$ cat config.mk
export PLATFORM = ihp-sg13g2
export DESIGN_NAME = uart_tx_ctrl
export DESIGN_NICKNAME = d
export VERILOG_FILES = /design/src/rtl/uart_tx_ctrl.sv
export SDC_FILE = /design/constraint.sdc
export NUM_CORES = 1
export LEC_CHECK = 0
export BUFFER_PORTS_ARGS = -buffer_cell sg13g2_buf_1
export CAP_MARGIN = 20
export CORE_MARGIN = 30
export CORE_UTILIZATION = 34
export CTS_CLUSTER_SIZE = 4
export DETAILED_ROUTE_END_ITERATION = 10
export PLACE_DENSITY = 0.48
export REMOVE_ABC_BUFFERS = 1
export SLEW_MARGIN = 30
export SYNTH_ARGS = -nofsm -noshare
export SYNTH_HDL_FRONTEND = slang
export SYNTH_SLANG_ARGS = --single-unit
$ cat constraint.sdc
create_clock -name clk -period 1.3 [get_ports clk]
set_input_delay 0.13 -clock clk [delete_from_list [all_inputs] [get_ports clk]]
set_output_delay 0.13 -clock clk [all_outputs]
set_load 0.03 [all_outputs]
$ cat src/rtl/uart_tx_ctrl.sv
// UART transmit controller: accepts a parallel word over valid/ready, frames it with
// start/optional parity/stop bits and shifts it out LSB first on txd.
module uart_tx_ctrl #(
    parameter int CLKS_PER_BIT = 868,
    parameter int DATA_BITS    = 8,
    parameter int PARITY_EN    = 0,
    parameter int PARITY_ODD   = 0,
    parameter int STOP_BITS    = 1
) (
    input  logic                 clk,
    input  logic                 rst_n,
    input  logic [DATA_BITS-1:0] tx_data,
    input  logic                 tx_valid,
    output logic                 tx_ready,
    output logic                 txd,
    output logic                 tx_busy,
    output logic                 tx_done
);

    localparam logic [2:0] S_IDLE   = 3'd0;
    localparam logic [2:0] S_START  = 3'd1;
    localparam logic [2:0] S_DATA   = 3'd2;
    localparam logic [2:0] S_PARITY = 3'd3;
    localparam logic [2:0] S_STOP   = 3'd4;

    localparam int            CW        = $clog2(CLKS_PER_BIT);
    localparam logic [CW-1:0] BAUD_LAST = CW'(CLKS_PER_BIT - 1);
    localparam logic [CW-1:0] BAUD_PRE  = CW'(CLKS_PER_BIT - 2);
    localparam logic [3:0]    DATA_LAST = 4'(DATA_BITS - 1);
    localparam logic [3:0]    STOP_LAST = 4'(STOP_BITS - 1);
    localparam logic          ODD       = 1'(PARITY_ODD);

    logic [2:0]           state;
    logic [CW-1:0]        baud;
    logic [3:0]           bitcnt;
    logic [DATA_BITS-1:0] shreg;
    logic                 par;

    logic bit_end;
    assign bit_end = (baud == BAUD_LAST);

    always_ff @(posedge clk or negedge rst_n) begin
        if (!rst_n) begin
            state    <= S_IDLE;
            baud     <= '0;
            bitcnt   <= '0;
            shreg    <= '0;
            par      <= 1'b0;
            txd      <= 1'b1;
            tx_ready <= 1'b1;
            tx_busy  <= 1'b0;
            tx_done  <= 1'b0;
        end else begin
            tx_done <= 1'b0;
            if (state != S_IDLE)
                baud <= bit_end ? '0 : baud + 1'b1;
            // tx_done is registered, so it is raised one cycle ahead of the final boundary
            if (state == S_STOP && bitcnt == STOP_LAST && baud == BAUD_PRE)
                tx_done <= 1'b1;
            case (state)
                S_IDLE: begin
                    if (tx_valid && tx_ready) begin
                        state    <= S_START;
                        baud     <= '0;
                        bitcnt   <= '0;
                        shreg    <= tx_data;
                        par      <= (^tx_data) ^ ODD;
                        txd      <= 1'b0;
                        tx_ready <= 1'b0;
                        tx_busy  <= 1'b1;
                    end
                end
                S_START: begin
                    if (bit_end) begin
                        state  <= S_DATA;
                        bitcnt <= '0;
                        txd    <= shreg[0];
                    end
                end
                S_DATA: begin
                    if (bit_end) begin
                        shreg <= shreg >> 1;
                        if (bitcnt == DATA_LAST) begin
                            bitcnt <= '0;
                            if (PARITY_EN != 0) begin
                                state <= S_PARITY;
                                txd   <= par;
                            end else begin
                                state <= S_STOP;
                                txd   <= 1'b1;
                            end
                        end else begin
                            bitcnt <= bitcnt + 1'b1;
                            txd    <= shreg[1];
                        end
                    end
                end
                S_PARITY: begin
                    if (bit_end) begin
                        state  <= S_STOP;
                        bitcnt <= '0;
                        txd    <= 1'b1;
                    end
                end
                S_STOP: begin
                    if (bit_end) begin
                        if (bitcnt == STOP_LAST) begin
                            state    <= S_IDLE;
                            bitcnt   <= '0;
                            tx_ready <= 1'b1;
                            tx_busy  <= 1'b0;
                        end else begin
                            bitcnt <= bitcnt + 1'b1;
                        end
                    end
                end
                default: begin
                    state    <= S_IDLE;
                    baud     <= '0;
                    bitcnt   <= '0;
                    txd      <= 1'b1;
                    tx_ready <= 1'b1;
                    tx_busy  <= 1'b0;
                end
            endcase
        end
    end

endmodule

# After elaboration in Yosys (flattened, before gate mapping)
# Index checks and enable logic that the tools add are counted.
dict set report totals {
  regBits 29
  input_bits 11
  output_inout_bits 4
  word_cells 78
}
dict set report op_classes {
  add_sub_neg 2
  eq_ne 15
  muxes 36
  n_bitwise 2
  reduce_logical 15
}
# operator count
set ops {}
lappend ops {{2-to-1 mux 10 bit} 3}
lappend ops {{2-to-1 mux 4 bit} 6}
lappend ops {{2-to-1 mux 3 bit} 7}
lappend ops {{== test 10 bit, second input constant} 2}
lappend ops {{one-hot mux 10 bit (2 select lines)} 1}
lappend ops {{2-to-1 mux 8 bit} 2}
lappend ops {{one-hot mux 4 bit (4 select lines)} 1}
lappend ops {{one-hot mux 8 bit (2 select lines)} 1}
lappend ops {{one-hot mux 3 bit (5 select lines)} 1}
lappend ops {{!= test 2 bit, second input constant} 6}
lappend ops {{2-to-1 mux 1 bit} 11}
lappend ops {{adder 10 x 1 -> 10 bit, second input constant} 1}
lappend ops {{AND reduction 4 bit} 2}
lappend ops {{AND reduction 7 bit} 1}
lappend ops {{== test 3 x 2 -> 1 bit, second input constant} 2}
lappend ops {{one-hot mux 1 bit (3 select lines)} 2}
lappend ops {{one-hot mux 1 bit (5 select lines)} 1}
lappend ops {{AND reduction 5 bit} 1}
lappend ops {{adder 4 x 1 -> 4 bit, second input constant} 1}
lappend ops {{== test 4 x 3 -> 1 bit, second input constant} 1}
lappend ops {{zero test 4 bit} 1}
lappend ops {{!= test 2 x 1 -> 1 bit, second input constant} 2}
lappend ops {{OR reduction 4 bit} 1}
lappend ops {{== test 3 x 1 -> 1 bit, second input constant} 1}
lappend ops {{9 further kinds} 12}

# Logic depth before layout (Yosys ltp)
# Gate-level depths: netlist of run 1.
dict set report logic_depth {
  word_depth 5
  depth_mapped 7
  depth_no_buf 5
}

# Least setup slack after synthesis of run 1
# OpenSTA, ideal clock, no wires.
dict set report synth_path {
  kind {reg2reg}
  from {reg baud[5]}
  to {reg state[0]}
  setup_ps 119
  arrival_ps 959
  t_required_ps 1181
  slack_ps 222
  stages_incl_launch_ff 7
  n_path_buf 1
  synth_period_minus_slack_ps 1078
  path_cell_list {dfrbpq_1 and2_1 buf_2 nand4_1 o21ai_1 nand2_2 a21o_1}
}
dict set report synth_between {
  elab_chain_len 3
  elab_cells_between_ends 6
}
# element line_no
set synth_lines {}
lappend synth_lines {{start, declared} 34} ;# logic [CW-1:0] baud;
lappend synth_lines {{start signal, assigned} 56} ;# baud <= bit_end ? '0 : baud + 1'b1;
lappend synth_lines {{== test 10 bit *} 40} ;# assign bit_end = (baud == BAUD_LAST);
lappend synth_lines {{!= test 2 bit (no line)} -}
lappend synth_lines {{AND reduction 7 bit (no line) *} -}
lappend synth_lines {{end signal, assigned} 44} ;# state <= S_IDLE;
lappend synth_lines {{end signal, assigned} 63} ;# state <= S_START;
lappend synth_lines {{end signal, assigned} 75} ;# state <= S_DATA;
lappend synth_lines {{end, declared} 33} ;# logic [2:0] state;
# Every way passes the cells marked *; elsewhere a longest branch is shown, timed or not.
# A chain may end at the register's enable or synchronous reset.

# Worst setup path in the final report of run 1
dict set report layout_path {
  from {reg baud[5]}
  to {reg shreg[4]}
}
dict set report layout_between {
  elab_chain_len 3
}
# element line_no
set layout_lines {}
lappend layout_lines {{== test 10 bit} 40}
lappend layout_lines {{!= test 2 bit (no line)} -}
lappend layout_lines {{AND reduction 3 bit (no line)} -}
lappend layout_lines {{end signal, assigned} 66} ;# shreg <= tx_data;
lappend layout_lines {{end signal, assigned} 82} ;# shreg <= shreg >> 1;
lappend layout_lines {{end, declared} 36} ;# logic [DATA_BITS-1:0] shreg;
# No other way between the ends.

==> results.cfg, run 1 <==
[outcome]
status = completed

[worst_setup_path]
r2r_end = shreg[4]
worst_setup_path_end_kind = register
timing.rr.start = baud[5]
reg2reg_slack_ps = 100
cp.required_ps = 1410
cp.arrival_ps = 1310
r2r_cells = 5
crit_type = register to register
path_max_fanout = 7
startpoint_type = register

[grt]
grt_pass1_wl_um = 8160
grt_pass1_vias = 1299
grt-ovfl-total = 0
track_usage = 0.0324
grt_max_degree = 9
antenna_found_initial = 0

[placement]
place_area_um2 = 3000
io_buffers = 14
gp_congestion = 0.480
detailed_place_hpwl_um = 3870

[die]
rows = 24
dieArea_um2 = 23000
core-area_um2 = 8270
nWellTaps = 0
die_w_um = 152
start_util = 0.346
die_h_um = 152
io-pin-count = 15

[timing]
drv_slew = 0
rsz0062_at_grt = false
relSlewSlack = 0.880
hold_viol = 0
setup_violations = 0
period_share = 0.926
skew_ps = 4.96
drv_fanout = 0
tightest_slew_ps = 301
fmax_ghz = 0.831
fin_tns_setup_ps = 0
fin_crit_ps = 1200

[final_layout]
syn2layout_area_growth_pct = 10.7
drive_gt1_frac = 0.0936
nets = 213
n_antenna_cell = 0
regArea_um2 = 1420
nFillCells = 546
final_area_um2 = 3170
multi_input_area_um2 = 1320

[worst_hold_path]
holdPathStages = 3
hp-class = input pin to register
hold_start = tx_data[7]
whs_endpoint = shreg[7]

[clock_network]
cts_buffers = 9
clock-sinks = 29
clkLatencyLatePin_ps = 230
cts_max_path_buffers = 2
cts_tree = built
htreeDepth = 3
cts-root-buf = buf_4
clkTransAtPathRegs_ps = 40

[logic_synthesis]
syn_avg_cell_area_um2 = 17.2
synth.cell_area_um2 = 2860
yosysWarningCount = 1
synthDistinctLibCells = 31
syn_inst = 166
seq_area_frac_synth = 0.497
yosys_register_bits = 29
synth-main-ff-cell = dfrbpq_1

[pwr]
p_leak_nw = 329
pwr-share-seq = 0.670
comb_power_share = 0.092
power_density_nw_per_um2 = 644
switchingPower_w = 0.000395
swShare = 0.194
peakVddDrop_mv = 7.88
total_power_w = 0.00204
p_int_w = 0.00164
clkPwrFrac = 0.238

[detailed_routing]
avgRoutedWirePerCell_um = 25.2
drc = 0
via_per_inst = 6.34
detailroute.via_count = 1288
drtIter0Drc = 59
wirelength_um = 5110
first_pass_iters = 4
metal2_length_um = 2700
dr_wl_metal3_um = 2320
drtAntennaViolNets = 0
routed-wl-metal4_um = 94

[job]
cap_violations = 0
[layout by cell type (no fill, tap or decap)]
cell type,instances
xnor2_1,3
nand3_1,6
xor2_1,6
nor4_1,4
a22oi_1,1
mux2_1,14
buf_2,4
nand4_1,4
nor2_2,2
a21oi_2,2
nor2_1,12
dfrbpq_1,29
a21oi_1,7
nand3b_1,4
inv_1,10
nor3_2,1
or2_1,1
buf_1,28
nand2_1,14
nand2b_1,4
or3_1,1
nor3_1,3
and4_1,1
buf_4,9
o21ai_1,25
or4_1,1
nand2_2,1
nor2b_1,2
and2_1,2
a21o_1,2
[flip-flops by register name, indices dropped and copies added (netlist names)]
register  cells
bitcnt        4
txd           1
shreg         8
baud         10
tx_done       1
tx_ready      1
tx_busy       1
state         3
[routing by layer]
metal   share of wire  vias up  GRT usage
Metal4          0.018        0          0
Metal3           0.45       23     0.0514
Metal2           0.53      586     0.0815
Metal5              0        -          0
Metal1              -      679          -
[area by class of cell]
cell class              instances  area share
clock buffers                   9      0.0413
clock inverters                 3     0.00516
inverters                       7      0.0120
multi-input cells             123       0.417
flip-flops and latches         29       0.449
repair buffers                 32      0.0756
[worst max path at each step]
stage                      to  slack (ps)     start
global route         shreg[6]          10   baud[5]
detailed placement  bitcnt[2]         100  state[1]
CTS                 bitcnt[0]          90  state[1]
finish               shreg[4]         100   baud[5]
global placement    bitcnt[0]         120  state[1]
floorplan            shreg[1]         160  state[2]
[kinds of logic (layout without fill, tap and decap cells)]
| group | Yosys count | in the layout | synth area share |
|---|---|---|---|
| and+or+nand+nor | 63 | 63 | 0.203 |
| AOI/OAI and AO/OA | 37 | 37 | 0.122 |
| DFF | 29 | 29 | 0.497 |
| muxes | 14 | 14 | 0.0888 |
| buffers and inverters | 14 | 51 | 0.0431 |
| xor gates and xnor gates | 9 | 9 | 0.0457 |
[metrics by stage]
stage,utilization,hold WS [ps],cells,setup slack (ps)
2_1_floorplan,-,227,159,162
3_3_place_gp,0.363,287,189,118
3_5_place_dp,0.363,290,189,102
4_1_cts,0.380,56.2,201,93.3
5_1_grt,0.383,41.6,203,10.7
6_report,0.383,66.7,203,96.3
[worst max-delay path, cell delays in order, from the launching register on]
cell and delay (ps):
dfrbpq_1 200, and2_1 160, nand4_1 200, nor2_1 160, a21oi_2 190, mux2_1 170
[synthesized netlist by cell type, types with 3 or more instances]
cell type / count / area, um^2
dfrbpq_1: 29 / 1420
o21ai_1: 25 / 227
mux2_1: 14 / 254
nand2_1: 14 / 102
nor2_1: 12 / 87.1
a21oi_1: 8 / 72.6
inv_1: 7 / 38.1
nand3_1: 6 / 54.4
xor2_1: 6 / 87.1
nand2b_1: 4 / 36.3
nand3b_1: 4 / 50.8
nand4_1: 4 / 43.5
nor4_1: 4 / 43.5
nor3_1: 3 / 27.2
xnor2_1: 3 / 43.5
[power by group through the flow]
stage	registers, W	logic, W	clock network (W)
2_1_floorplan	0.00137	0.000125	0
3_3_place_gp	0.00138	0.000186	0
3_5_place_dp	0.00138	0.000187	0
4_1_cts	0.00137	0.000188	0.000508
5_1_grt	0.00137	0.000210	0.000547
6_report	0.00136	0.000187	0.000486
[repair_timing]
item	CTS	global route
gates resized for setup	0	1
setup buffers	0	2
hold buffers	0	0
setup endpoints to repair	0	3
Note: power is estimated with default switching activity, not from simulation.
==> run 2: changes to the inputs <==
ABC_AREA = 1   (was unset)
==> run 2 against run 1 <==
  * Non-clock buffer count down 5
  * Largest cell class unchanged
  * Power is 50% higher
  * Clock skew decreased by 2.4 ps
==> results.cfg, run 2 <==
[outcome]
status = completed

[die]
rows = 23
io-pin-count = 15
nWellTaps = 0
dieArea_um2 = 22400
start_util = 0.353
core-area_um2 = 7760
die_w_um = 150
die_h_um = 150

[detailed_routing]
detailroute.via_count = 1321
drtAntennaViolNets = 0
first_pass_iters = 4
dr_wl_metal3_um = 1980
drtIter0Drc = 118
avgRoutedWirePerCell_um = 21.8
via_per_inst = 5.92
metal2_length_um = 2770
wirelength_um = 4860
drc = 0
routed-wl-metal4_um = 112

[final_layout]
nFillCells = 512
n_antenna_cell = 0
final_cell_mix = nand2_1, dfrbpq_1, inv_1, buf_1, nor2_1
largest_register_ffs = 10
regMostFlops = baud
final_area_um2 = 3060
syn2layout_area_growth_pct = 11.7
reg_top3 = baud x10, shreg x8, bitcnt x4
drive_gt1_frac = 0.0942
final_common_cell = nand2_1
regArea_um2 = 1420
nets = 233
multi_input_area_um2 = 1140

[grt]
grt_max_degree = 9
antenna_found_initial = 0
grt-ovfl-total = 0
track_usage = 0.0331
grt_pass1_vias = 1349
grt_pass1_wl_um = 8010

[timing]
skew_ps = 2.60
setup_violations = 0
relSlewSlack = 0.907
drv_fanout = 0
fmax_ghz = 0.869
drv_slew = 0
hold_viol = 0
fin_crit_ps = 1150
tightest_slew_ps = 233
period_share = 0.885
rsz0062_at_grt = false
fin_tns_setup_ps = 0

[logic_synthesis]
synth.top_cell.area_share = 0.519
syn_avg_cell_area_um2 = 14.6
yosysMostFrequentCell = nand2_1
yosys_register_bits = 29
netlist_top_cells_count = nand2_1, dfrbpq_1, nor2_1, inv_1, o21ai_1
yosysWarningCount = 1
seq_area_frac_synth = 0.519
synth-main-ff-cell = dfrbpq_1
synth_area_leaders = dfrbpq_1, nand2_1, nor2_1
synth.cell_area_um2 = 2740
syn_inst = 187
synthDistinctLibCells = 24
yosys.area.top_type = dfrbpq_1

[pwr]
power_density_nw_per_um2 = 999
comb_power_share = 0.288
clkPwrFrac = 0.157
peakVddDrop_mv = 5.94
p_int_w = 0.00215
p_leak_nw = 301
switchingPower_w = 0.000901
swShare = 0.295
pwr-share-seq = 0.555

[placement]
place_area_um2 = 2910
detailed_place_hpwl_um = 3860
gp_congestion = 0.473
io_buffers = 14

[clock_network]
cts_max_path_buffers = 2
clock-sinks = 29
clkTransAtPathRegs_ps = 40
ctsResizeCount = 0
cts-root-buf = buf_4
htreeDepth = 3
cts_buffers = 9
hold_buffers = 0
clkLatencyLatePin_ps = 220
cts_setup_buffers = 0
cts_tree = built

[worst_setup_path]
path_max_fanout = 7
endpoint = bitcnt[2]
startpoint_type = register
cp.arrival_ps = 1260
critPathLaunch = state[2]
reg2reg_slack_ps = 150
crit_type = register to register
r2r_cells = 8
timing.rr.start = state[2]
worst_setup_path_end_kind = register
cp.required_ps = 1400
r2r_end = bitcnt[2]

[job]
cap_violations = 0

[worst_hold_path]
hp-class = input pin to register
-- run 2: kinds of logic (layout without fill, tap and decap cells) --
group,Yosys count,count (layout),synth area share
AOI/OAI and AO/OA,36,36,0.121
buffers and inverters,27,63,0.0663
DFF,29,29,0.519
muxes,1,1,0.00663
and+or+nand+nor,94,94,0.288
-- run 2: metal layers --
metal | vias to the layer above | GRT usage | part of all wire
Metal3 | 20 | 0.0487 | 0.41
Metal4 | 0 | 0 | 0.023
Metal2 | 599 | 0.0882 | 0.57
Metal5 | - | 0 | 0
Metal1 | 702 | - | -
-- run 2: how the worst min path moves through the flow --
stage / startpoint / end / slack, ps / cells after the start
6_report: tx_data[7] / shreg[7] / 70 / 3
4_1_cts: tx_data[7] / shreg[7] / 70 / 3
3_3_place_gp: bitcnt[2] / bitcnt[2] / 270 / 2
5_1_grt: tx_data[7] / shreg[7] / 80 / 3
3_5_place_dp: bitcnt[2] / bitcnt[2] / 280 / 2
2_1_floorplan: rst_n / baud[0] / 230 / 0
-- run 2: worst max-delay path, stage by stage, from the launching register on --
cell,delay (ps)
dfrbpq_1,230
inv_2,60
nor3_2,150
inv_1,100
nand3_1,80
nand2_2,120
buf_1,120
o21ai_1,60
nor2b_1,110
-- run 2: stage by stage --
stage / worst slack [ps] / utilization / hold WS, ps / power [W] / std cells
after global placement: 159 / 0.375 / 274 / 0.00258 / 211
after CTS: 137 / 0.394 / 65.9 / 0.00309 / 223
after floorplan: 251 / - / 227 / 0.00230 / 184
after global routing: 37.4 / 0.394 / 77.3 / 0.00324 / 223
final: 149 / 0.394 / 73.2 / 0.00305 / 223
after detailed placement: 150 / 0.375 / 276 / 0.00260 / 211
-- run 2: cell type report --
cell class,count,share of cell area
flip-flops and latches,29,0.465
repair buffers,27,0.0718
clock inverters,3,0.00534
multi-input cells,131,0.372
inverters,24,0.0439
clock buffers,9,0.0427
-- run 2: power groups by stage --
stage | Clock [W] | Sequential (W) | Combinational, W
floorplan | 0 | 0.00169 | 0.000602
global placement | 0 | 0.00170 | 0.000873
detailed placement | 0 | 0.00171 | 0.000888
CTS | 0.000493 | 0.00170 | 0.000898
global route | 0.000529 | 0.00171 | 0.00100
finish | 0.000478 | 0.00170 | 0.000880
